The PDK used here is IHP SG13G2 with a modified .lib file: the timing, capacitance and power values were changed, while the .lef, .gds and wire RC files are unchanged. All results below are for the modified .lib, and differ from what the original PDK gives.

$ cat config.mk
export PLATFORM = ihp-sg13g2
export DESIGN_NAME = multi_reg_sequencer
export DESIGN_NICKNAME = d
export VERILOG_FILES = /design/src/rtl/multi_reg_sequencer.sv
export SDC_FILE = /design/constraint.sdc
export NUM_CORES = 1
export LEC_CHECK = 0
export BUFFER_PORTS_ARGS = -buffer_cell sg13g2_buf_1
export CELL_PAD_IN_SITES_DETAIL_PLACEMENT = 0
export CELL_PAD_IN_SITES_GLOBAL_PLACEMENT = 1
export CORE_ASPECT_RATIO = 1.75
export CORE_UTILIZATION = 51
export CTS_CLUSTER_SIZE = 7
export DETAILED_ROUTE_END_ITERATION = 6
export HOLD_SLACK_MARGIN = 0.1
export LIB_FILES = /design/modified/sg13g2_stdcell_typ_1p20V_25C.lib
export PLACE_DENSITY_LB_ADDON = 0.15
export SYNTH_ARGS = -nofsm -noshare
export SYNTH_HDL_FRONTEND = slang
export SYNTH_SLANG_ARGS = --single-unit
$ cat constraint.sdc
create_clock -name clk_i -period 5.16 [get_ports clk_i]
set_clock_uncertainty 0.1 [all_clocks]
set_input_delay 0 -clock clk_i [delete_from_list [all_inputs] [get_ports clk_i]]
set_output_delay 0 -clock clk_i [all_outputs]
set_load 0.01 [all_outputs]
$ cat src/rtl/multi_reg_sequencer.sv
// Breaks Thumb PUSH/POP/STMIA/LDMIA into single-register load/store micro-ops
// plus an optional base writeback micro-op, one per cycle, all outputs registered.
module multi_reg_sequencer #(
   parameter int unsigned ADDR_WIDTH   = 4,
   parameter int unsigned OFFSET_WIDTH = 8
) (
   input  logic                    clk_i,
   input  logic                    reset_i,
   input  logic                    start_i,
   input  logic [15:0]             instruction_i,
   output logic                    start_ready_o,
   output logic                    busy_o,
   output logic                    uop_valid_o,
   input  logic                    uop_ready_i,
   output logic                    uop_is_load_o,
   output logic                    uop_is_wb_o,
   output logic [ADDR_WIDTH-1:0]   uop_reg_o,
   output logic [ADDR_WIDTH-1:0]   uop_base_o,
   output logic [OFFSET_WIDTH-1:0] uop_offset_o,
   output logic                    uop_last_o
);

   localparam int unsigned LIST_WIDTH = 9;
   localparam int unsigned IDX_WIDTH  = 4;

   typedef enum logic [1:0] {
      IDLE = 2'd0,
      XFER = 2'd1,
      WB   = 2'd2
   } state_t;

   state_t                         state, state_next;
   logic [LIST_WIDTH-1:0]          list, list_next;
   logic                           is_load, is_load_next;
   logic                           wb_en, wb_en_next;
   logic [ADDR_WIDTH-1:0]          base, base_next;
   logic [ADDR_WIDTH-1:0]          hi_reg, hi_reg_next;
   logic signed [OFFSET_WIDTH-1:0] offset, offset_next;
   logic signed [OFFSET_WIDTH-1:0] wb_offset, wb_offset_next;

   logic                           is_push, is_pop, is_stm, is_ldm, legal;
   logic [LIST_WIDTH-1:0]          dec_list;
   logic [IDX_WIDTH-1:0]           dec_count;
   logic signed [OFFSET_WIDTH-1:0] dec_span;

   logic [LIST_WIDTH-1:0]          rest_next;
   logic [IDX_WIDTH-1:0]           low_next;
   logic                           load_d, wb_d, last_d;
   logic [ADDR_WIDTH-1:0]          reg_d, base_d;
   logic [OFFSET_WIDTH-1:0]        offset_d;

   function automatic logic [IDX_WIDTH-1:0] popcount(input logic [LIST_WIDTH-1:0] v);
      logic [IDX_WIDTH-1:0] c;
      c = '0;
      for (int i = 0; i < int'(LIST_WIDTH); i++) c = c + IDX_WIDTH'(v[i]);
      return c;
   endfunction

   function automatic logic [IDX_WIDTH-1:0] lowest(input logic [LIST_WIDTH-1:0] v);
      logic [IDX_WIDTH-1:0] idx;
      idx = '0;
      for (int i = int'(LIST_WIDTH) - 1; i >= 0; i--) if (v[i]) idx = IDX_WIDTH'(i);
      return idx;
   endfunction

   // Instruction decode; only consumed when idle and start_i is high
   always_comb begin
      is_push   = (instruction_i[15:9] == 7'b1011010);
      is_pop    = (instruction_i[15:9] == 7'b1011110);
      is_stm    = (instruction_i[15:11] == 5'b11000);
      is_ldm    = (instruction_i[15:11] == 5'b11001);
      legal     = is_push | is_pop | is_stm | is_ldm;
      dec_list  = (is_push | is_pop) ? instruction_i[8:0] : {1'b0, instruction_i[7:0]};
      dec_count = popcount(dec_list);
      dec_span  = OFFSET_WIDTH'({dec_count, 2'b00});
   end

   always_ff @(posedge clk_i) begin
      if (reset_i) begin
         state     <= IDLE;
         list      <= '0;
         is_load   <= 1'b0;
         wb_en     <= 1'b0;
         base      <= '0;
         hi_reg    <= '0;
         offset    <= '0;
         wb_offset <= '0;
      end else begin
         state     <= state_next;
         list      <= list_next;
         is_load   <= is_load_next;
         wb_en     <= wb_en_next;
         base      <= base_next;
         hi_reg    <= hi_reg_next;
         offset    <= offset_next;
         wb_offset <= wb_offset_next;
      end
   end

   // Next state plus next-cycle micro-op fields, so the outputs can be registered
   always_comb begin
      state_next     = state;
      list_next      = list;
      is_load_next   = is_load;
      wb_en_next     = wb_en;
      base_next      = base;
      hi_reg_next    = hi_reg;
      offset_next    = offset;
      wb_offset_next = wb_offset;
      rest_next      = '0;
      low_next       = '0;
      load_d         = 1'b0;
      wb_d           = 1'b0;
      last_d         = 1'b0;
      reg_d          = '0;
      base_d         = '0;
      offset_d       = '0;

      case (state)
         IDLE: begin
            if (start_i && legal && (dec_count != '0)) begin
               state_next     = XFER;
               list_next      = dec_list;
               is_load_next   = is_pop | is_ldm;
               base_next      = (is_push | is_pop) ? ADDR_WIDTH'(13)
                                                   : ADDR_WIDTH'(instruction_i[10:8]);
               hi_reg_next    = is_pop ? ADDR_WIDTH'(15) : ADDR_WIDTH'(14);
               offset_next    = is_push ? -dec_span : '0;
               wb_offset_next = is_push ? -dec_span : dec_span;
               wb_en_next     = !(is_ldm && dec_list[instruction_i[10:8]]);
            end
         end
         XFER: begin
            if (uop_ready_i) begin
               list_next   = list & (list - LIST_WIDTH'(1));
               offset_next = offset + OFFSET_WIDTH'(4);
               if (list_next == '0) state_next = wb_en ? WB : IDLE;
            end
         end
         WB: begin
            if (uop_ready_i) state_next = IDLE;
         end
         default: state_next = IDLE;
      endcase

      rest_next = list_next & (list_next - LIST_WIDTH'(1));
      low_next  = lowest(list_next);
      if (state_next == XFER) begin
         load_d   = is_load_next;
         reg_d    = (low_next == IDX_WIDTH'(8)) ? hi_reg_next : ADDR_WIDTH'(low_next);
         base_d   = base_next;
         offset_d = offset_next;
         last_d   = (rest_next == '0) && !wb_en_next;
      end else if (state_next == WB) begin
         wb_d     = 1'b1;
         reg_d    = base_next;
         base_d   = base_next;
         offset_d = wb_offset_next;
         last_d   = 1'b1;
      end
   end

   always_ff @(posedge clk_i) begin
      if (reset_i) begin
         start_ready_o <= 1'b1;
         busy_o        <= 1'b0;
         uop_valid_o   <= 1'b0;
         uop_is_load_o <= 1'b0;
         uop_is_wb_o   <= 1'b0;
         uop_reg_o     <= '0;
         uop_base_o    <= '0;
         uop_offset_o  <= '0;
         uop_last_o    <= 1'b0;
      end else begin
         start_ready_o <= (state_next == IDLE);
         busy_o        <= (state_next != IDLE);
         uop_valid_o   <= (state_next != IDLE);
         uop_is_load_o <= load_d;
         uop_is_wb_o   <= wb_d;
         uop_reg_o     <= reg_d;
         uop_base_o    <= base_d;
         uop_offset_o  <= offset_d;
         uop_last_o    <= last_d;
      end
   end

endmodule

$ cat ihp-sg13g2_excerpts/config.mk
# Some lines of ihp-sg13g2/config.mk
# The design's config.mk overrides what is set with ?=.
export DONT_USE_CELLS += \
sg13g2_lgcp_1 \
sg13g2_sighold \
sg13g2_slgcp_1 \
sg13g2_dfrbp_2
export MIN_ROUTING_LAYER    ?= Metal2
export MAX_ROUTING_LAYER    ?= Metal5
$ cat ihp-sg13g2_excerpts/tech.lef
# Some lines of ihp-sg13g2/lef/sg13g2_tech.lef
LAYER Metal2
  TYPE ROUTING ;
  DIRECTION VERTICAL ;
  PITCH 0.48 ;
  WIDTH 0.20 ;
END Metal2
LAYER Metal3
  TYPE ROUTING ;
  DIRECTION HORIZONTAL ;
  PITCH 0.42 ;
  WIDTH 0.20 ;
END Metal3
LAYER Metal4
  TYPE ROUTING ;
  DIRECTION VERTICAL ;
  PITCH 0.48 ;
  WIDTH 0.20 ;
END Metal4
LAYER Metal5
  TYPE ROUTING ;
  DIRECTION HORIZONTAL ;
  PITCH 0.42 ;
  WIDTH 0.20 ;
END Metal5
# Some lines of ihp-sg13g2/lef/sg13g2_stdcell.lef
SITE CoreSite
  CLASS CORE ;
  SIZE 0.48 BY 3.78 ;
END CoreSite
$ cat ihp-sg13g2_excerpts/setRC.tcl
# Some lines of ihp-sg13g2/setRC.tcl
# Resistance in kohm and capacitance in pF, per um of wire. Final timing uses extracted values instead.
set_layer_rc -layer Metal2 -resistance 2.53519E-03 -capacitance 1.69121E-04
set_layer_rc -layer Metal3 -resistance 1.54329E-03 -capacitance 1.82832E-04
set_layer_rc -layer Metal4 -resistance 6.31424E-04 -capacitance 1.66454E-04
set_layer_rc -layer Metal5 -resistance 6.84051E-04 -capacitance 8.57431E-05
set_wire_rc -signal -resistance 2.07259E-03 -capacitance 1.73072E-04
set_wire_rc -clock -resistance 2.48603E-03 -capacitance 1.44812E-04
$ cat ihp-sg13g2_excerpts/modified/cells.lib
/* modified .lib: these are not the original PDK's values */
/* Excerpt of the modified library that the flow read. Cells: for some kinds of gate, the type with
   the most instances after synthesis of run 1. It also covers part of the worst setup path after
   layout of run 1. Some of that path's arcs have their delay table, with only the index points near
   the path's slews and loads. Of an arc's conditions, only those that set its delay on the path are
   kept. Further tables are examples, with their first few index points only. Other cells,
   attributes and tables are omitted. */
/* /design/modified/sg13g2_stdcell_typ_1p20V_25C.lib (modified) */
library (sg13g2_stdcell_typ_1p20V_25C) {
  delay_model : table_lookup;
  capacitive_load_unit (1,pf);
  leakage_power_unit : "1pW";
  time_unit : "1ns";
  voltage_unit : "1V";
  nom_voltage : 1.2;
  power_lut_template (POWER_7x7ds1) {
    variable_1 : input_transition_time;
    variable_2 : total_output_net_capacitance;
  }
  lu_table_template (TIMING_DELAY_7x7ds1) {
    variable_1 : input_net_transition;
    variable_2 : total_output_net_capacitance;
  }
  power_lut_template (passive_POWER_7x1ds1) {
    variable_1 : input_transition_time;
  }
  cell (sg13g2_a21oi_1) {
    area : 9.072;
    cell_leakage_power : 61.8176;
    pin (Y) {
      direction : "output";
      function : "!((A1*A2)+B1)";
    }
    pin (A1) {
      direction : "input";
      capacitance : 0.00301392;
      rise_capacitance : 0.00298592;
      fall_capacitance : 0.00304192;
    }
    pin (A2) {
      direction : "input";
      capacitance : 0.00304949;
      rise_capacitance : 0.00309582;
      fall_capacitance : 0.00300316;
    }
    pin (B1) {
      direction : "input";
      capacitance : 0.00287829;
      rise_capacitance : 0.0029488;
      fall_capacitance : 0.00280779;
    }
  }
  cell (sg13g2_a22oi_1) {
    area : 10.8486;
    pin (Y) {
      direction : "output";
      function : "!((A1*A2)+(B1*B2))";
      timing () {
        related_pin : "B1";
        timing_sense : negative_unate;
        timing_type : combinational;
        when : "(A1 * !A2)";
        cell_fall (TIMING_DELAY_7x7ds1) {
          index_1 ("0.0966, 0.174, 0.3294");
          index_2 ("0.001, 0.0234");
          values ( \
            "0.0793902, 0.207126", \
            "0.0985145, 0.245654", \
            "0.124383, 0.308788" \
          );
        }
      }
    }
    pin (A1) {
      direction : "input";
      capacitance : 0.00310361;
      rise_capacitance : 0.00308057;
      fall_capacitance : 0.00312665;
    }
    pin (A2) {
      direction : "input";
      capacitance : 0.00309569;
      rise_capacitance : 0.00314706;
      fall_capacitance : 0.00304433;
    }
    pin (B1) {
      direction : "input";
      capacitance : 0.00303787;
      rise_capacitance : 0.00317505;
      fall_capacitance : 0.0029007;
    }
    pin (B2) {
      direction : "input";
      capacitance : 0.00301539;
      rise_capacitance : 0.00307879;
      fall_capacitance : 0.002952;
    }
  }
  cell (sg13g2_and2_1) {
    area : 9.072;
    cell_leakage_power : 105.96;
    pin (X) {
      direction : "output";
      function : "(A*B)";
    }
    pin (A) {
      direction : "input";
      capacitance : 0.00170352;
      rise_capacitance : 0.00170473;
      fall_capacitance : 0.0017023;
    }
    pin (B) {
      direction : "input";
      capacitance : 0.0016992;
      rise_capacitance : 0.00173496;
      fall_capacitance : 0.00166344;
    }
  }
  cell (sg13g2_and4_1) {
    area : 14.5152;
    pin (X) {
      direction : "output";
      function : "(A*B*C*D)";
      timing () {
        related_pin : "D";
        timing_sense : positive_unate;
        timing_type : combinational;
        cell_rise (TIMING_DELAY_7x7ds1) {
          index_1 ("0.0186, 0.0966");
          index_2 ("0.039, 0.0648, 0.108");
          values ( \
            "0.273403, 0.347232, 0.469483", \
            "0.302173, 0.376147, 0.498555" \
          );
        }
      }
    }
    pin (A) {
      direction : "input";
      capacitance : 0.00158775;
      rise_capacitance : 0.00157879;
      fall_capacitance : 0.0015967;
    }
    pin (B) {
      direction : "input";
      capacitance : 0.00167218;
      rise_capacitance : 0.00169527;
      fall_capacitance : 0.00164908;
    }
    pin (C) {
      direction : "input";
      capacitance : 0.0016691;
      rise_capacitance : 0.00169843;
      fall_capacitance : 0.00163976;
    }
    pin (D) {
      direction : "input";
      capacitance : 0.00167443;
      rise_capacitance : 0.00171009;
      fall_capacitance : 0.00163877;
    }
  }
  cell (sg13g2_buf_1) {
    area : 7.2576;
    cell_leakage_power : 72.8092;
    pin (X) {
      direction : "output";
      function : "A";
      timing () {
        related_pin : "A";
        timing_sense : positive_unate;
        timing_type : combinational;
        cell_rise (TIMING_DELAY_7x7ds1) {
          index_1 ("0.0186, 0.0966, 0.174, 0.3294");
          index_2 ("0.001, 0.0234, 0.039, 0.0648");
          values ( \
            "0.05318, 0.123387, 0.170013, 0.246976", \
            "0.0887825, 0.159674, 0.206376, 0.283218", \
            "0.111053, 0.182734, 0.229347, 0.306319", \
            "0.142212, 0.216893, 0.263419, 0.340043" \
          );
        }
      }
    }
    pin (A) {
      direction : "input";
      capacitance : 0.00162964;
      rise_capacitance : 0.00165077;
      fall_capacitance : 0.00160852;
    }
  }
  cell (sg13g2_dfrbpq_1) {
    area : 48.9888;
    cell_leakage_power : 275.679;
    pin (Q) {
      direction : "output";
      function : "IQ";
      timing () {
        related_pin : "CLK";
        timing_sense : non_unate;
        timing_type : rising_edge;
        cell_rise (TIMING_DELAY_7x7ds1) {
          index_1 ("0.0186, 0.0966, 0.174");
          index_2 ("0.001, 0.0234");
          values ( \
            "0.215711, 0.305747", \
            "0.267559, 0.358389", \
            "0.302982, 0.393645" \
          );
        }
      }
    }
    pin (CLK) {
      direction : "input";
      capacitance : 0.00224344;
      rise_capacitance : 0.00240517;
      fall_capacitance : 0.00205475;
      internal_power () {
        rise_power (passive_POWER_7x1ds1) {
          index_1 ("0.0186, 0.0966, 0.174");
          values ( \
            "0.0107154, 0.0103407, 0.0103663" \
          );
        }
      }
    }
    pin (D) {
      direction : "input";
      capacitance : 0.00114989;
      rise_capacitance : 0.00114172;
      fall_capacitance : 0.00115807;
    }
    pin (RESET_B) {
      direction : "input";
      capacitance : 0.00412019;
      rise_capacitance : 0.00412824;
      fall_capacitance : 0.00411349;
    }
    ff (IQ,IQN) {
      clear : "RESET_B'";
      clocked_on : "CLK";
      next_state : "D";
    }
  }
  cell (sg13g2_inv_1) {
    area : 5.4432;
    cell_leakage_power : 44.7323;
    pin (Y) {
      direction : "output";
      function : "!(A)";
      timing () {
        related_pin : "A";
        timing_sense : negative_unate;
        timing_type : combinational;
        cell_rise (TIMING_DELAY_7x7ds1) {
          index_1 ("0.0186, 0.0966, 0.174");
          index_2 ("0.001, 0.0234");
          values ( \
            "0.0178913, 0.0738603", \
            "0.0346551, 0.11082", \
            "0.0430296, 0.140096" \
          );
        }
      }
    }
    pin (A) {
      direction : "input";
      capacitance : 0.00260938;
      rise_capacitance : 0.00265647;
      fall_capacitance : 0.0025623;
    }
  }
  cell (sg13g2_mux2_1) {
    area : 18.144;
    cell_leakage_power : 216.778;
    pin (X) {
      direction : "output";
      function : "(!S*A0)+(S*A1)";
      timing () {
        related_pin : "A0";
        timing_sense : positive_unate;
        timing_type : combinational;
        cell_rise (TIMING_DELAY_7x7ds1) {
          index_1 ("0.0186, 0.0966, 0.174");
          index_2 ("0.001, 0.0234, 0.039");
          values ( \
            "0.100314, 0.189982, 0.246345", \
            "0.145406, 0.235497, 0.291982", \
            "0.176091, 0.267316, 0.323983" \
          );
        }
      }
    }
    pin (A0) {
      direction : "input";
      capacitance : 0.00216883;
      rise_capacitance : 0.00220195;
      fall_capacitance : 0.0021357;
    }
    pin (A1) {
      direction : "input";
      capacitance : 0.00225;
      rise_capacitance : 0.00228298;
      fall_capacitance : 0.00221701;
    }
    pin (S) {
      direction : "input";
      capacitance : 0.00393924;
      rise_capacitance : 0.00397534;
      fall_capacitance : 0.00390314;
    }
  }
  cell (sg13g2_nand2_1) {
    area : 7.2576;
    cell_leakage_power : 37.373;
    pin (Y) {
      direction : "output";
      function : "!(A*B)";
      internal_power () {
        related_pin : "B";
        rise_power (POWER_7x7ds1) {
          index_1 ("0.0186, 0.0966");
          index_2 ("0.001, 0.0234");
          values ( \
            "0.00128516, 0.00138236", \
            "0.00118465, 0.00129268" \
          );
        }
      }
    }
    pin (A) {
      direction : "input";
      capacitance : 0.00202015;
      rise_capacitance : 0.00204935;
      fall_capacitance : 0.00199095;
    }
    pin (B) {
      direction : "input";
      capacitance : 0.00208468;
      rise_capacitance : 0.00216722;
      fall_capacitance : 0.00200214;
    }
  }
  cell (sg13g2_nand2_2) {
    area : 10.8864;
    pin (Y) {
      direction : "output";
      function : "!(A*B)";
      timing () {
        related_pin : "A";
        timing_sense : negative_unate;
        timing_type : combinational;
        cell_fall (TIMING_DELAY_7x7ds1) {
          index_1 ("0.174, 0.3294");
          index_2 ("0.001, 0.0468, 0.078");
          values ( \
            "0.0532043, 0.181142, 0.244005", \
            "0.0671752, 0.230927, 0.304414" \
          );
        }
      }
    }
    pin (A) {
      direction : "input";
      capacitance : 0.00391413;
      rise_capacitance : 0.00397895;
      fall_capacitance : 0.00384932;
    }
    pin (B) {
      direction : "input";
      capacitance : 0.00399919;
      rise_capacitance : 0.00416662;
      fall_capacitance : 0.00383176;
    }
  }
  cell (sg13g2_nor2_1) {
    area : 7.2576;
    cell_leakage_power : 41.4618;
    pin (Y) {
      direction : "output";
      function : "!(A+B)";
    }
    pin (A) {
      direction : "input";
      capacitance : 0.00209807;
      rise_capacitance : 0.0020784;
      fall_capacitance : 0.00211773;
    }
    pin (B) {
      direction : "input";
      capacitance : 0.00201415;
      rise_capacitance : 0.00206501;
      fall_capacitance : 0.00196328;
    }
  }
  cell (sg13g2_nor4_1) {
    area : 10.8864;
    pin (Y) {
      direction : "output";
      function : "!(A+B+C+D)";
      timing () {
        related_pin : "D";
        timing_sense : negative_unate;
        timing_type : combinational;
        cell_fall (TIMING_DELAY_7x7ds1) {
          index_1 ("0.0966, 0.174, 0.3294");
          index_2 ("0.001, 0.0234, 0.039");
          values ( \
            "0.0690428, 0.16677, 0.217227", \
            "0.087406, 0.214344, 0.273245", \
            "0.110264, 0.285726, 0.360964" \
          );
        }
      }
    }
    pin (A) {
      direction : "input";
      capacitance : 0.00206086;
      rise_capacitance : 0.00203716;
      fall_capacitance : 0.00208455;
    }
    pin (B) {
      direction : "input";
      capacitance : 0.00207207;
      rise_capacitance : 0.00206577;
      fall_capacitance : 0.00207836;
    }
    pin (C) {
      direction : "input";
      capacitance : 0.00205091;
      rise_capacitance : 0.00206046;
      fall_capacitance : 0.00204135;
    }
    pin (D) {
      direction : "input";
      capacitance : 0.00195449;
      rise_capacitance : 0.00201788;
      fall_capacitance : 0.0018911;
    }
  }
  cell (sg13g2_o21ai_1) {
    area : 9.072;
    cell_leakage_power : 64.5864;
    pin (Y) {
      direction : "output";
      function : "!((A1+A2)*B1)";
      timing () {
        related_pin : "A2";
        timing_sense : negative_unate;
        timing_type : combinational;
        cell_rise (TIMING_DELAY_7x7ds1) {
          index_1 ("0.0186, 0.0966, 0.174");
          index_2 ("0.001, 0.0234");
          values ( \
            "0.0906499, 0.335364", \
            "0.136241, 0.390588", \
            "0.16824, 0.444532" \
          );
        }
      }
      internal_power () {
        related_pin : "B1";
        rise_power (POWER_7x7ds1) {
          index_1 ("0.0186, 0.0966");
          index_2 ("0.001, 0.0234, 0.039");
          values ( \
            "0.0009839, 0.00128227, 0.00127784", \
            "0.000894797, 0.00114514, 0.00116778" \
          );
        }
      }
    }
    pin (A1) {
      direction : "input";
      capacitance : 0.00273096;
      rise_capacitance : 0.00280599;
      fall_capacitance : 0.00265593;
    }
    pin (A2) {
      direction : "input";
      capacitance : 0.00270589;
      rise_capacitance : 0.00285731;
      fall_capacitance : 0.00255446;
    }
    pin (B1) {
      direction : "input";
      capacitance : 0.0025998;
      rise_capacitance : 0.00267269;
      fall_capacitance : 0.00252691;
    }
  }
  cell (sg13g2_or2_1) {
    area : 9.072;
    cell_leakage_power : 56.2985;
    pin (X) {
      direction : "output";
      function : "(A+B)";
      timing () {
        related_pin : "A";
        timing_sense : positive_unate;
        timing_type : combinational;
        cell_rise (TIMING_DELAY_7x7ds1) {
          index_1 ("0.0186, 0.0966, 0.174");
          index_2 ("0.001, 0.0234, 0.039");
          values ( \
            "0.0563667, 0.122341, 0.165774", \
            "0.0935304, 0.160028, 0.203514", \
            "0.117497, 0.184864, 0.228309" \
          );
        }
      }
    }
    pin (A) {
      direction : "input";
      capacitance : 0.00241938;
      rise_capacitance : 0.00241011;
      fall_capacitance : 0.00242863;
    }
    pin (B) {
      direction : "input";
      capacitance : 0.00225118;
      rise_capacitance : 0.00230198;
      fall_capacitance : 0.00220036;
    }
  }
  cell (sg13g2_tiehi) {
    area : 7.2576;
    cell_leakage_power : 39.4849;
    pin (L_HI) {
      direction : "output";
      function : "1";
    }
  }
  cell (sg13g2_xnor2_1) {
    area : 14.5152;
    cell_leakage_power : 142.18;
    pin (Y) {
      direction : "output";
      function : "!(A^B)";
      timing () {
        related_pin : "B";
        timing_sense : non_unate;
        timing_type : combinational;
        cell_rise (TIMING_DELAY_7x7ds1) {
          index_1 ("0.0186, 0.0966");
          index_2 ("0.001, 0.0234");
          values ( \
            "0.065996, 0.252294", \
            "0.105615, 0.302712" \
          );
        }
      }
    }
    pin (A) {
      direction : "input";
      capacitance : 0.00410391;
      rise_capacitance : 0.00412814;
      fall_capacitance : 0.00407968;
    }
    pin (B) {
      direction : "input";
      capacitance : 0.00371447;
      rise_capacitance : 0.00373002;
      fall_capacitance : 0.00369892;
    }
  }
}
The following results are with the modified .lib, not the original.
# ---- Word level (Yosys, flattened, before mapping)
# Index checks and enable logic that the tools add are counted.
dict set report word_totals {
  reg_bits 58
  in_bits 20
  output_inout_bits 22
  wordCells 106
}
dict set report op_classes {
  addsub 13
  magnitude_cmp 1
  n_eq_ne 9
  mux 46
  bitwise 7
  reduce_logical 14
}
# op count
set ops {}
lappend ops {{$mux 4} 18}
lappend ops {{$mux 8} 8}
lappend ops {{$mux 9} 3}
lappend ops {{$add 4x1->4} 5}
lappend ops {{$and 9x9->9} 2}
lappend ops {{$logic_not 9->1} 2}
lappend ops {{$pmux 9 s2} 1}
lappend ops {{$sub 9x1->9 const B} 2}
lappend ops {{$neg 6->8} 2}
lappend ops {{$pmux 8 s2} 1}
lappend ops {{$eq 7x7->1 const B} 2}
lappend ops {{$eq 5x5->1 const B} 2}
lappend ops {{$mux 2} 5}
lappend ops {{$add 8x4->8 const B} 1}
lappend ops {{$mux 1} 8}
lappend ops {{$pmux 2 s3} 1}
lappend ops {{$lt 3x5->1 const B} 1}
lappend ops {{$add 3x1->4} 1}
lappend ops {{$eq 2x1->1 const B} 2}
lappend ops {{$eq 2x2->1 const B} 2}
lappend ops {{$eq 4x4->1 const B} 1}
lappend ops {{$logic_and 1x1->1} 4}
lappend ops {{$logic_not 2->1} 2}
lappend ops {{$or 1x1->1} 4}
lappend ops {{other kinds (8)} 10}

# ---- Longest topological paths before layout
# Gate-level depths: netlist of run 1.
dict set report depth {
  depth_word 27
  mapped_depth 14
  ltp_nobuf 11
}

# ---- Least setup slack after synthesis of run 1
# OpenSTA, ideal clock, no wires.
dict set report synth_timing {
  path_kind {input port to flip-flop}
  start {input port instruction_i[1]}
  end {register uop_last_o}
  arrival_time_ps 1774
  path_slack_ps 3126
  cell_stages 13
  path_buffers 3
  cell_sequence {buf_8 xnor2_1 xnor2_1 xnor2_1 nor3_2 a21o_1 buf_2 buf_2 mux2_1 nand3_1 nand3_1 a221oi_1 or2_1}
}
dict set report synth_via {
  elab_chain_len 18
}
# item line
set synth_lines {}
lappend synth_lines {{start: declaration} 10} ;# input logic [15:0] instruction_i,
lappend synth_lines {{$mux 9 (*)} 73} ;# dec_list = (is_push | is_pop) ? instruction_i[8:0] : {1'b0, instruction_i[7:0]};
lappend synth_lines {{$add 1x1->2} 55} ;# for (int i = 0; i < int'(LIST_WIDTH); i++) c = c + IDX_WIDTH'(v[i]);
lappend synth_lines {{$add 2x1->3} 55}
lappend synth_lines {{$add 3x1->4} 55}
lappend synth_lines {{$add 4x1->4 (5 in series)} 55}
lappend synth_lines {{$reduce_bool 4->1} 121} ;# if (start_i && legal && (dec_count != '0)) begin
lappend synth_lines {{$logic_and 1x1->1} 121}
lappend synth_lines {{$mux 9} 121}
lappend synth_lines {{$pmux 9 s2} 119} ;# case (state)
lappend synth_lines {{$sub 9x1->9} 146} ;# rest_next = list_next & (list_next - LIST_WIDTH'(1));
lappend synth_lines {{$and 9x9->9} 146}
lappend synth_lines {{$logic_not 9->1} 153} ;# last_d = (rest_next == '0) && !wb_en_next;
lappend synth_lines {{$logic_and 1x1->1} 153}
lappend synth_lines {{$mux 1 (*)} 148} ;# if (state_next == XFER) begin
lappend synth_lines {{end signal: assignment} 183} ;# uop_last_o <= last_d;
lappend synth_lines {{end: declaration} 20} ;# output logic uop_last_o
# Mark *: on every way between the ends. The rest lies on a longest branch, timed or not. The select of a mux whose other input is x is not followed.
# A chain may end at the register's enable or synchronous reset.

# ---- Final worst setup path of run 1
dict set report layout_timing {
  start {input port instruction_i[10]}
  end {register uop_offset_o[3]}
}
dict set report layout_via {
  elab_chain_len 11
}
# item line
set layout_lines {}
lappend layout_lines {{parallel branches: the longest is 10 deep, another holds $neg 6->8} --}
lappend layout_lines {{$mux 8 (*)} 148}
lappend layout_lines {{end signal: assignment} 182} ;# uop_offset_o <= offset_d;
lappend layout_lines {{end: declaration} 19} ;# output logic [OFFSET_WIDTH-1:0] uop_offset_o,
# Every way passes the cells marked *.

# ---- The excerpt's cells in the synthesized netlist of run 1
# lib_cell count total_area_um2
set synth_cells_by_type {}
lappend synth_cells_by_type {dfrbpq_1 58 2841.4}
lappend synth_cells_by_type {nand2_1 50 362.9}
lappend synth_cells_by_type {nor2_1 43 312.1}
lappend synth_cells_by_type {o21ai_1 37 335.7}
lappend synth_cells_by_type {a21oi_1 32 290.3}
lappend synth_cells_by_type {buf_1 27 196.0}
lappend synth_cells_by_type {inv_1 19 103.4}
lappend synth_cells_by_type {and2_1 14 127.0}
lappend synth_cells_by_type {a22oi_1 13 141.0}
lappend synth_cells_by_type {xnor2_1 12 174.2}
lappend synth_cells_by_type {or2_1 7 63.5}
lappend synth_cells_by_type {nor4_1 6 65.3}
lappend synth_cells_by_type {mux2_1 5 90.7}
lappend synth_cells_by_type {and4_1 2 29.0}
lappend synth_cells_by_type {nand2_2 1 10.9}
lappend synth_cells_by_type {tiehi 1 7.3}
lappend synth_cells_by_type {{other types (28)} 130 1734.6}
lappend synth_cells_by_type {{all cells} 457 6885.2}

# ---- Worst setup path after layout of run 1, arc by arc
# With extracted wires. A load is pins plus wire; the timer also models wire resistance, so a delay can differ from the table's value at that load.
dict set report layout_launch {
  path_kind {input port to flip-flop}
  port_arrival_ns 0.0000
}
# lib_cell pins edge_in_out input_wire_delay_ns input_transition_ns fanout load_pF arc_delay_ns out_arrival_ns
set layout_path_arcs {}
lappend layout_path_arcs {dlygate4sd3_1 {A to X} {rise to rise} 0.0000 0.0000 1 0.0023 0.3638 0.3638}
lappend layout_path_arcs {buf_1 {A to X} {rise to rise} 0.0000 0.0345 4 0.0230 0.1294 0.4933}
lappend layout_path_arcs {nor2b_2 {B_N to Y} {rise to rise} 0.0004 0.1075 2 0.0052 0.1790 0.6726}
lappend layout_path_arcs {and4_1 {D to X} {rise to rise} 0.0000 0.0634 8 0.0391 0.2895 0.9622}
lappend layout_path_arcs {xnor2_1 {A to Y} {rise to rise} 0.0016 0.1764 4 0.0167 0.2839 1.2477}
lappend layout_path_arcs {buf_1 {A to X} {rise to rise} 0.0002 0.2486 7 0.0284 0.2139 1.4617}
lappend layout_path_arcs {buf_1 {A to X} {rise to rise} 0.0003 0.1313 4 0.0208 0.1616 1.6236}
lappend layout_path_arcs {nor4_1 {D to Y} {rise to fall} 0.0003 0.0997 2 0.0086 0.1031 1.7270}
lappend layout_path_arcs {nor4_2 {A to Y} {fall to rise} 0.0000 0.1042 5 0.0210 0.3489 2.0760}
lappend layout_path_arcs {nand2_2 {A to Y} {rise to fall} 0.0005 0.3096 4 0.0182 0.1251 2.2016}
lappend layout_path_arcs {xnor2_1 {A to Y} {fall to fall} 0.0003 0.0964 1 0.0055 0.1763 2.3781}
lappend layout_path_arcs {xnor2_1 {B to Y} {fall to rise} 0.0000 0.0790 1 0.0068 0.1474 2.5256}
lappend layout_path_arcs {a22oi_1 {B1 to Y} {rise to fall} 0.0001 0.1654 2 0.0070 0.1351 2.6607}
lappend layout_path_arcs {o21ai_1 {A2 to Y} {fall to rise} 0.0001 0.1058 1 0.0039 0.1732 2.8340}
dict set report layout_path_end {
  arrival_time_ns 2.8340
  required_time_ns 5.1264
  path_slack_ns 2.2924
}

The following results are with the modified .lib, not the original.
==> out/metrics.yaml, run 1 <==
finalSetupViolations: 0
synthCells: 457
area_growth_pct: 19.18
timing.final.crit_share_pct: 55.57
yosys_warnings: 1
hp-class: "input pin to flop"
post_drt_wl_per_cell_um: 25.39
grt_usage_pct: 8.970
die_w_um: 122.8
path_buf_inv: 4
cts_made_buffers: 17
worstPathCellList: "dlygate4sd3_1, buf_1, nor2b_2, and4_1, xnor2_1, buf_1, buf_1, nor4_1, nor4_2, nand2_2, xnor2_1, xnor2_1, a22oi_1, o21ai_1"
cp_num_cells: 14
p_total_mw: 1.225
startpoint: "instruction_i[10]"
critPathLaunchType: "input pin"
rows: 40
r2r-start: "list[7]"
rsz0062_at_grt: "no"
grt-ovfl-total: 0
gp_congestion: 0.4971
cp_max_fo: 8
maxSlewViolCount: 0
vias: 3492
synth_cell_types: 44
die_y_um: 188.7
min_period_ps: 2868
viasPerCell: 6.094
r2r_cells: 11
h-tree-depth: 4
hold_violations: 0
antenna_found_initial: 0
drt_iter0_drc: 277
critical_path.top_delay_family: "simple AND/OR/NAND/NOR gates"
max_stage_delay_ps: 360
core_um2: 13210
synth_flop_cell: "dfrbpq_1"
crit_required_ps: 5130
largest_register: "list"
endpoint_kind: "flop"
crit_path_end: "uop_offset_o[3]"
ant_nets: 0
syn_avg_cell_area_um2: 15.07
grt_pass1_vias: 3380
clock_latency_ps: 280
ir_drop_mv: 1.400
finalSetupTns_ps: 0
clock-sinks: 58
initial_utilization_pct: 52.13
fmax_mhz: 348.7
crit_type: "input pin to flop"
synth_top_area_cell: "dfrbpq_1"
powerDensity_nw_per_um2: 149.3
drc: 0
dpl.hpwl_um: 11630
wl_um: 14550
die_area_um2: 23180
violations: "max-fanout violations"
crit-reg2reg-capture: "uop_offset_o[4]"
cts_setup_buffers: 0
status: "finished, violations left"
fanout_violations: 1
synth_area_um2: 6886
n_tap_cell: 0
synthDominantCellAreaShare_pct: 41.27
cts_root_buf: "buf_8"
grt_pass1_wl_um: 22740
clock_path_buffers: 2
ys_top_cells_by_area: "dfrbpq_1 41%, nand2_1 5.3%, o21ai_1 4.9%"
crit_path_top_delay_cell: "dlygate4sd3_1"
port_buffers: 41
p_leak_nw: 232.8
crit_arrival_ps: 2830
nNetsFinal: 589
cts_tree: "built"
diodes: 0
dr.pass1.iters: 4
grt_max_degree: 17
synth-seq-cells: 58
cap_violations: 0
layout-drive-gt1-share_pct: 6.457
tightest_slew_ps: 500.6
io_pins: 42
clk_pin_slew_ps: 30
yosysSeqAreaShare_pct: 41.27
largest_reg_flops: 9
r2r_slack_ps: 2770
slew_headroom_pct: 80.03
## per-layer routing
metal	up-vias	routed length (µm)	track usage, %
Metal2	1594	8477	26.26
Metal1	1776	-	-
Metal3	122	5004	10.67
Metal5	-	0	0
Metal4	0	1066	1.228
## area by class of cell
class / instances / area [µm²]
clock inverter: 6 / 32.66
inverter: 20 / 110.7
tie: 58 / 420.9
timing repair buffer: 83 / 738.5
sequential: 58 / 2841
clock buffer: 17 / 749.3
multi-input combinational: 331 / 3313
fill: 716 / 5002
## worst min path at each step
stage / startpoint / endpoint / slack [ps] / cells after the start
after floorplan: instruction_i[11] / is_load / 40 / 2
after global placement: instruction_i[11] / is_load / 180 / 3
after detailed placement: instruction_i[4] / list[4] / 190 / 3
after CTS: uop_ready_i / list[2] / 100 / 4
after global routing: uop_ready_i / list[2] / 150 / 4
final: instruction_i[15] / wb_en / 120 / 6
## worst min-delay path: stages
cell and delay [ps]:
buf_1 60, nand2_1 40, nor2_1 40, nand4_1 70, o21ai_1 100, nor2_1 90
## power breakdown
group / internal [mW] / switching (mW) / total [mW]
registers: 0.595 / 0.00174 / 0.597
logic: 0.0297 / 0.0524 / 0.0821
clock network: 0.408 / 0.138 / 0.546
total: 1.03 / 0.192 / 1.22
## cells in the mapped netlist, types with 3 or more instances
| cell | n |
|---|---|
| o21ai_1 | 37 |
| nor2b_1 | 7 |
| a21oi_2 | 3 |
| a21o_1 | 8 |
| nand3b_1 | 6 |
| dfrbpq_1 | 58 |
| xor2_1 | 4 |
| nor4_1 | 6 |
| or3_1 | 3 |
| nor3_2 | 3 |
| a22oi_1 | 13 |
| a21oi_1 | 32 |
| nand3_1 | 19 |
| nand4_1 | 9 |
| nor3_1 | 13 |
| nor2_1 | 43 |
| nand2b_1 | 12 |
| and2_1 | 14 |
| mux2_1 | 5 |
| or2_1 | 7 |
| nand2_1 | 50 |
| a221oi_1 | 4 |
| xnor2_1 | 12 |
| inv_1 | 19 |
| buf_1 | 27 |
| buf_2 | 4 |
| buf_8 | 13 |
## cells by family after synthesis
kind of cell	synth area share, %
AO/OA/AOI/OAI	14.09
other	0.1054
flip-flops	41.27
AND/OR/NAND/NOR	27.64
multiplexers	3.004
buffers and inverters	10.51
XOR/XNOR	3.373
## cell usage in the layout (no fill, tap or decap), types with 2 or more instances in the layout
master / netlist / routed
o21ai_1: 37 / 37
or4_2: 2 / 2
nand4_1: 9 / 9
dfrbpq_1: 58 / 58
buf_1: 27 / 68
tiehi: 1 / 58
nor3_1: 13 / 13
nand3_1: 19 / 19
xnor2_1: 12 / 12
a21o_1: 8 / 8
xor2_1: 4 / 4
mux2_1: 5 / 5
a21oi_1: 32 / 32
mux2_2: 2 / 2
nor3_2: 3 / 3
nor4_2: 2 / 2
or4_1: 2 / 2
dlygate4sd3_1: 0 / 15
a221oi_1: 4 / 4
nand3b_1: 6 / 6
and2_1: 14 / 14
nand2_1: 50 / 50
a22oi_1: 13 / 13
nor2b_2: 2 / 2
and3_1: 2 / 2
buf_16: 1 / 16
nand2b_1: 12 / 12
or2_1: 7 / 7
inv_1: 19 / 25
and4_1: 2 / 2
or3_1: 3 / 3
nor2b_1: 7 / 7
nor2_1: 43 / 43
nor4_1: 6 / 6
a21oi_2: 3 / 3
mux4_1: 2 / 2
## per-stage QoR
stage          cells  worst slack [ps]  cell area [µm²]  util (%)  hold WS [ps]
2_1_floorplan    514              3126             7299         -         38.89
3_3_place_gp     535              2466             7180     54.35         179.0
3_5_place_dp     535              2436             7180     54.35         193.9
4_1_cts          573              2331             8207     62.13         100.7
5_1_grt          573              2077             8207     62.13         146.4
6_report         573              2292             8207     62.13         120.0
## repair_timing
item                                    in CTS  in global routing
endpoints found under the hold margin       30                  0
endpoints found under the setup margin       0                  0
hold buffers                                15                  0
resized for setup                            0                  0
Note: power is estimated with default switching activity, not from simulation.
==> run 2: changes to the inputs <==
--- a/config.mk
+++ b/config.mk
@@ -9,7 +9,7 @@
 export CELL_PAD_IN_SITES_DETAIL_PLACEMENT = 0
 export CELL_PAD_IN_SITES_GLOBAL_PLACEMENT = 1
 export CORE_ASPECT_RATIO = 1.75
-export CORE_UTILIZATION = 51
+export CORE_UTILIZATION = 47
 export CTS_CLUSTER_SIZE = 7
 export DETAILED_ROUTE_END_ITERATION = 6
 export HOLD_SLACK_MARGIN = 0.1
==> constraint.sdc (replaced) <==
create_clock -name clk_i -period 2.8 [get_ports clk_i]
set_clock_uncertainty 0.1 [all_clocks]
set_input_delay 0 -clock clk_i [delete_from_list [all_inputs] [get_ports clk_i]]
set_output_delay 0 -clock clk_i [all_outputs]
set_load 0.01 [all_outputs]
The following results are with the modified .lib, not the original.
==> run 2 against run 1 <==
The flow still finishes with violations (max-fanout violations). Critical endpoint is now offset[7]. Flip-flop and latch count unchanged. Die area increased by 6.5%. Design area grew 0.99%. Register-to-register slack got worse by 2200 ps. Wire length is 2.3% lower. Highest routed layer unchanged.
==> out/metrics.yaml, run 2 (synthesized netlist as in run 1, its figures left out) <==
fmax_mhz: 392.0
diodes: 0
cap_violations: 0
n_tap_cell: 0
grt_pass1_wl_um: 21920
die_w_um: 126.5
hold_violations: 0
p_total_mw: 2.253
layout-drive-gt1-share_pct: 6.507
crit_type: "input pin to flop"
vias: 3387
drt_iter0_drc: 225
endpoint_kind: "flop"
rsz0062_at_grt: "no"
crit_arrival_ps: 2530
antenna_found_initial: 0
timing.final.crit_share_pct: 91.11
dpl.hpwl_um: 11400
drc: 0
cts_tree: "built"
final_common_cell: "buf_1"
grt-ovfl-total: 0
rows: 41
hold_ws_ps: 99.62
viasPerCell: 5.800
p_leak_nw: 267.9
powerDensity_nw_per_um2: 271.9
cts_made_buffers: 17
grt_max_degree: 17
finalSetupViolations: 0
nNetsFinal: 600
slew_headroom_pct: 83.97
port_buffers: 41
gp_congestion: 0.4692
grt_usage_pct: 8.201
dr.pass1.iters: 6
ir_drop_mv: 4.286
violations: "max-fanout violations"
min_period_ps: 2551
cts_root_buf: "buf_8"
die_y_um: 195.1
post_drt_wl_per_cell_um: 24.35
clk_pin_slew_ps: 30
crit_required_ps: 2780
ctsResizeCount: 0
h-tree-depth: 4
critPathLaunchType: "input pin"
status: "finished, violations left"
initial_utilization_pct: 48.72
clock_path_buffers: 2
hp-class: "input pin to flop"
grt_pass1_vias: 3250
n_fill_cell: 794
fanout_violations: 1
tightest_slew_ps: 401.9
layout_common_cells: "78 x buf_1, 58 x dfrbpq_1, 58 x tiehi"
io_pins: 42
die_area_um2: 24680
clock_latency_ps: 270
largest_register: "list"
core_um2: 14130
cp_max_fo: 8
largest_reg_flops: 9
area_growth_pct: 20.37
maxSlewViolCount: 0
clock-sinks: 58
ant_nets: 0
finalSetupTns_ps: 0
wl_um: 14220
## run 2: cell count changes in the layout (fill, tap and decap cells not counted), sizes merged
cell and delta:
buf +11
## run 2: metal layers
metal | up-vias | track usage (%) | wire length [µm]
Metal5 | - | 0 | 0
Metal4 | 0 | 0 | 633
Metal3 | 77 | 9.848 | 4905
Metal2 | 1521 | 24.53 | 8681
Metal1 | 1789 | - | -
## run 2: worst max-delay path, cell delays in order
cell,delay (ps)
dlygate4sd3_1,370
buf_1,130
nor2b_2,170
and4_1,270
xnor2_1,200
nor3_2,190
a21o_1,270
buf_1,150
buf_1,200
nand3_1,100
o21ai_1,160
nor2_1,210
nor2_1,110
## run 2: power by group
| group | switching (mW) | internal, mW | total (mW) |
|---|---|---|---|
| clock network | 0.253 | 0.751 | 1.00 |
| logic | 0.0934 | 0.0559 | 0.149 |
| registers | 0.00305 | 1.10 | 1.10 |
| total | 0.349 | 1.90 | 2.25 |
## run 2: area by class of cell
cell class                      count  area (µm²)  share of cell area, %
Multi-Input combinational cell    331        3313                  39.97
Sequential cell                    58        2841                  34.28
Timing Repair Buffer               94       820.1                  9.895
Clock buffer                       17       749.3                  9.041
Tie cell                           58       420.9                  5.079
Inverter                           20       110.7                  1.335
Clock inverter                      6       32.66                 0.3940
## run 2: repair_timing
item | 4_1_cts | 5_1_grt
setup endpoints to repair | 0 | 4
setup buffers | 0 | 4
hold buffers | 15 | 0
hold endpoints to repair | 33 | 0
## run 2: worst paths after layout
path,startpoint,end,slack [ps],cells past startpoint
max,instruction_i[10],offset[7],250,13
min,start_i,offset[5],100,6
max reg2reg,state[1],uop_last_o,530,10
min reg2reg,offset[1],offset[1],230,2
## run 2: metrics by stage
step | instance area [µm²] | cells | util, % | setup WS [ps]
6_report | 8288 | 584 | 58.64 | 248.8
5_1_grt | 8288 | 584 | 58.64 | 22.10
4_1_cts | 8259 | 580 | 58.43 | 101.6
3_5_place_dp | 7232 | 542 | 51.17 | 212.0
3_3_place_gp | 7232 | 542 | 51.17 | 220.0
2_1_floorplan | 7299 | 514 | - | 766.4
==> run 3: changes to the inputs <==
--- a/config.mk
+++ b/config.mk
@@ -14,7 +14,7 @@
 export DETAILED_ROUTE_END_ITERATION = 6
 export HOLD_SLACK_MARGIN = 0.1
 export LIB_FILES = /design/modified/sg13g2_stdcell_typ_1p20V_25C.lib
-export PLACE_DENSITY_LB_ADDON = 0.15
+export PLACE_DENSITY_LB_ADDON = 0.1
 export SYNTH_ARGS = -nofsm -noshare
 export SYNTH_HDL_FRONTEND = slang
 export SYNTH_SLANG_ARGS = --single-unit
==> constraint.sdc (replaced) <==
create_clock -name clk_i -period 2.9 [get_ports clk_i]
set_clock_uncertainty 0.1 [all_clocks]
set_input_delay 0 -clock clk_i [delete_from_list [all_inputs] [get_ports clk_i]]
set_output_delay 0 -clock clk_i [all_outputs]
set_load 0.01 [all_outputs]
The following results are with the modified .lib, not the original.
==> run 3 against run 2 <==
The run still ends with max-fanout violations unresolved. Clock-buffer cell count stayed put. Utilization is 0.49 points lower. Clock power hardly changed. Worst hold slack better by 4.9 ps. Die area stayed put. Sequential share of layout area is 0.29 points higher. Cell count is 1.4% lower. Total power is 3.3% lower. Non-clock buffer count is 8 lower. Setup slack worse by 71 ps. Via count is 0.47% lower. Register-to-register slack better by 50 ps. Critical path type unchanged. Highest routed layer unchanged.
==> out/metrics.yaml, run 3 (synthesized netlist as in run 1, its figures left out) <==
status: "finished, violations left"
violations: "max-fanout violations"
finalSetupViolations: 0
grt_usage_pct: 8.271
worst_slack_ps: 177.4
core_um2: 14130
clock_latency_ps: 280
critical_path.top_delay_family: "buffers and inverters"
hp-class: "input pin to flop"
cap_violations: 0
hold_violations: 0
viasPerCell: 5.852
grt-ovfl-total: 0
clk_pin_slew_ps: 30
wl_um: 14420
layout_common_cells: "72 x buf_1, 58 x dfrbpq_1, 58 x tiehi"
cts_made_buffers: 17
max_stage_delay_ps: 370
post_drt_wl_per_cell_um: 25.04
finalSetupTns_ps: 0
clkPwrFrac_pct: 44.8
sw_frac_of_total_pct: 15.66
fmax_mhz: 367.3
powerDensity_nw_per_um2: 265.0
p_switching_mw: 0.3411
worstPathCellList: "dlygate4sd3_1, buf_1, nor2b_2, and4_1, xnor2_1, buf_1, nor3_2, a21o_1, buf_1, buf_1, mux2_2, nand2_1, o21ai_1"
area_growth_pct: 19.37
ctsResizeCount: 0
n_fill_cell: 784
cp_num_cells: 13
clock_path_buffers: 2
gp_congestion: 0.4640
drc: 0
dp_cells: 538
die_y_um: 195.1
vias: 3371
nNetsFinal: 592
crit_top_cell: "buf_1"
critPathLaunchType: "input pin"
n_tap_cell: 0
cts_root_buf: "buf_8"
cp_max_fo: 8
tightest_slew_ps: 458.5
io_pins: 42
crit_required_ps: 2860
pre_cts_ws_ps: 291.9
timing.final.crit_share_pct: 93.88
layoutNonFillerInstCount: 576
min_period_ps: 2723
crit_path_top_delay_cell: "dlygate4sd3_1"
antenna_found_initial: 0
port_buffers: 41
crit_type: "input pin to flop"
drt_iter0_drc: 306
rsz0062_at_grt: "no"
ant_nets: 0
crit_arrival_ps: 2680
worstHoldPathCells: 4
p_leak_nw: 274.0
rows: 41
intPower_mw: 1.837
grt_pass1_wl_um: 22330
grt_pass1_vias: 3328
dpl.hpwl_um: 11550
final_common_cell: "buf_1"
clock-sinks: 58
slew_headroom_pct: 81.71
maxSlewViolCount: 0
utilization_pct: 58.15
largest_register: "list"
power_frac_seq_pct: 48.7
cts_tree: "built"
die_w_um: 126.5
h-tree-depth: 4
fanout_violations: 1
pwr-share-comb_pct: 6.5
r2r_cells: 11
path_buf_inv: 5
die_area_um2: 24680
layout-drive-gt1-share_pct: 6.424
grt_max_degree: 17
largest_reg_flops: 9
ir_drop_mv: 2.453
dr.pass1.iters: 4
diodes: 0
initial_utilization_pct: 48.72
endpoint_kind: "flop"
[run 3: cell types whose count changed in the layout (fill, tap and decap cells not counted)]
cell | before | now
buf_2 | 1 | 0
buf_1 | 78 | 72
dlygate4sd3_1 | 15 | 14
[run 3: worst paths after layout]
path              slack [ps]            to         startpoint
setup reg to reg         580  uop_reg_o[0]           state[0]
hold / removal           100       list[2]        uop_ready_i
setup / recovery         180  uop_reg_o[2]  instruction_i[10]
hold reg to reg          220     offset[1]          offset[1]
[run 3: layer usage]
metal   GRT usage, %  routed length (µm)  share of wire, %  vias to the layer above
Metal1             -                   -                 -                     1774
Metal2         23.99                8841                61                     1527
Metal3         10.26                5030                35                       70
Metal4        0.3330                 551               3.8                        0
Metal5             0                   0                 0                        -
[run 3: worst register-to-register path: stages (launching register included)]
cell and delay, ps:
dfrbpq_1 340, nand3b_1 220, buf_1 190, a21o_1 170, o21ai_1 60, a21oi_1 120
o21ai_1 250, mux2_1 240, nand2b_1 70, nor3_2 210, a21oi_1 140, nand2b_1 60
[run 3: timing repair]
item / 4_1_cts / 5_1_grt
setup buffers: 0 / 1
setup endpoints to repair: 0 / 3
hold buffers: 14 / 0
endpoints found under the hold margin: 32 / 0
[run 3: power groups by stage]
stage / sequential [mW] / combinational [mW] / clock, mW
2_1_floorplan: 1.07 / 0.111 / 0
3_3_place_gp: 1.07 / 0.127 / 0
3_5_place_dp: 1.07 / 0.129 / 0
4_1_cts: 1.06 / 0.139 / 0.988
5_1_grt: 1.06 / 0.160 / 1.03
6_report: 1.06 / 0.142 / 0.975
[run 3: layout make-up]
class	count	area (µm²)	share of cell area, %
multi-input combinational	331	3313	40.31
timing repair buffer	86	751.2	9.139
tie	58	420.9	5.121
inverter	20	110.7	1.347
clock buffer	17	749.3	9.117
sequential	58	2841	34.57
clock inverter	6	32.66	0.3974
[run 3: stage by stage]
stage | cell area [µm²] | hold slack, ps | total power, mW
2_1_floorplan | 7299 | 38.89 | 1.180
3_3_place_gp | 7201 | 192.9 | 1.198
3_5_place_dp | 7201 | 194.4 | 1.199
4_1_cts | 8212 | 100.7 | 2.188
5_1_grt | 8219 | 170.9 | 2.246
6_report | 8219 | 104.6 | 2.178
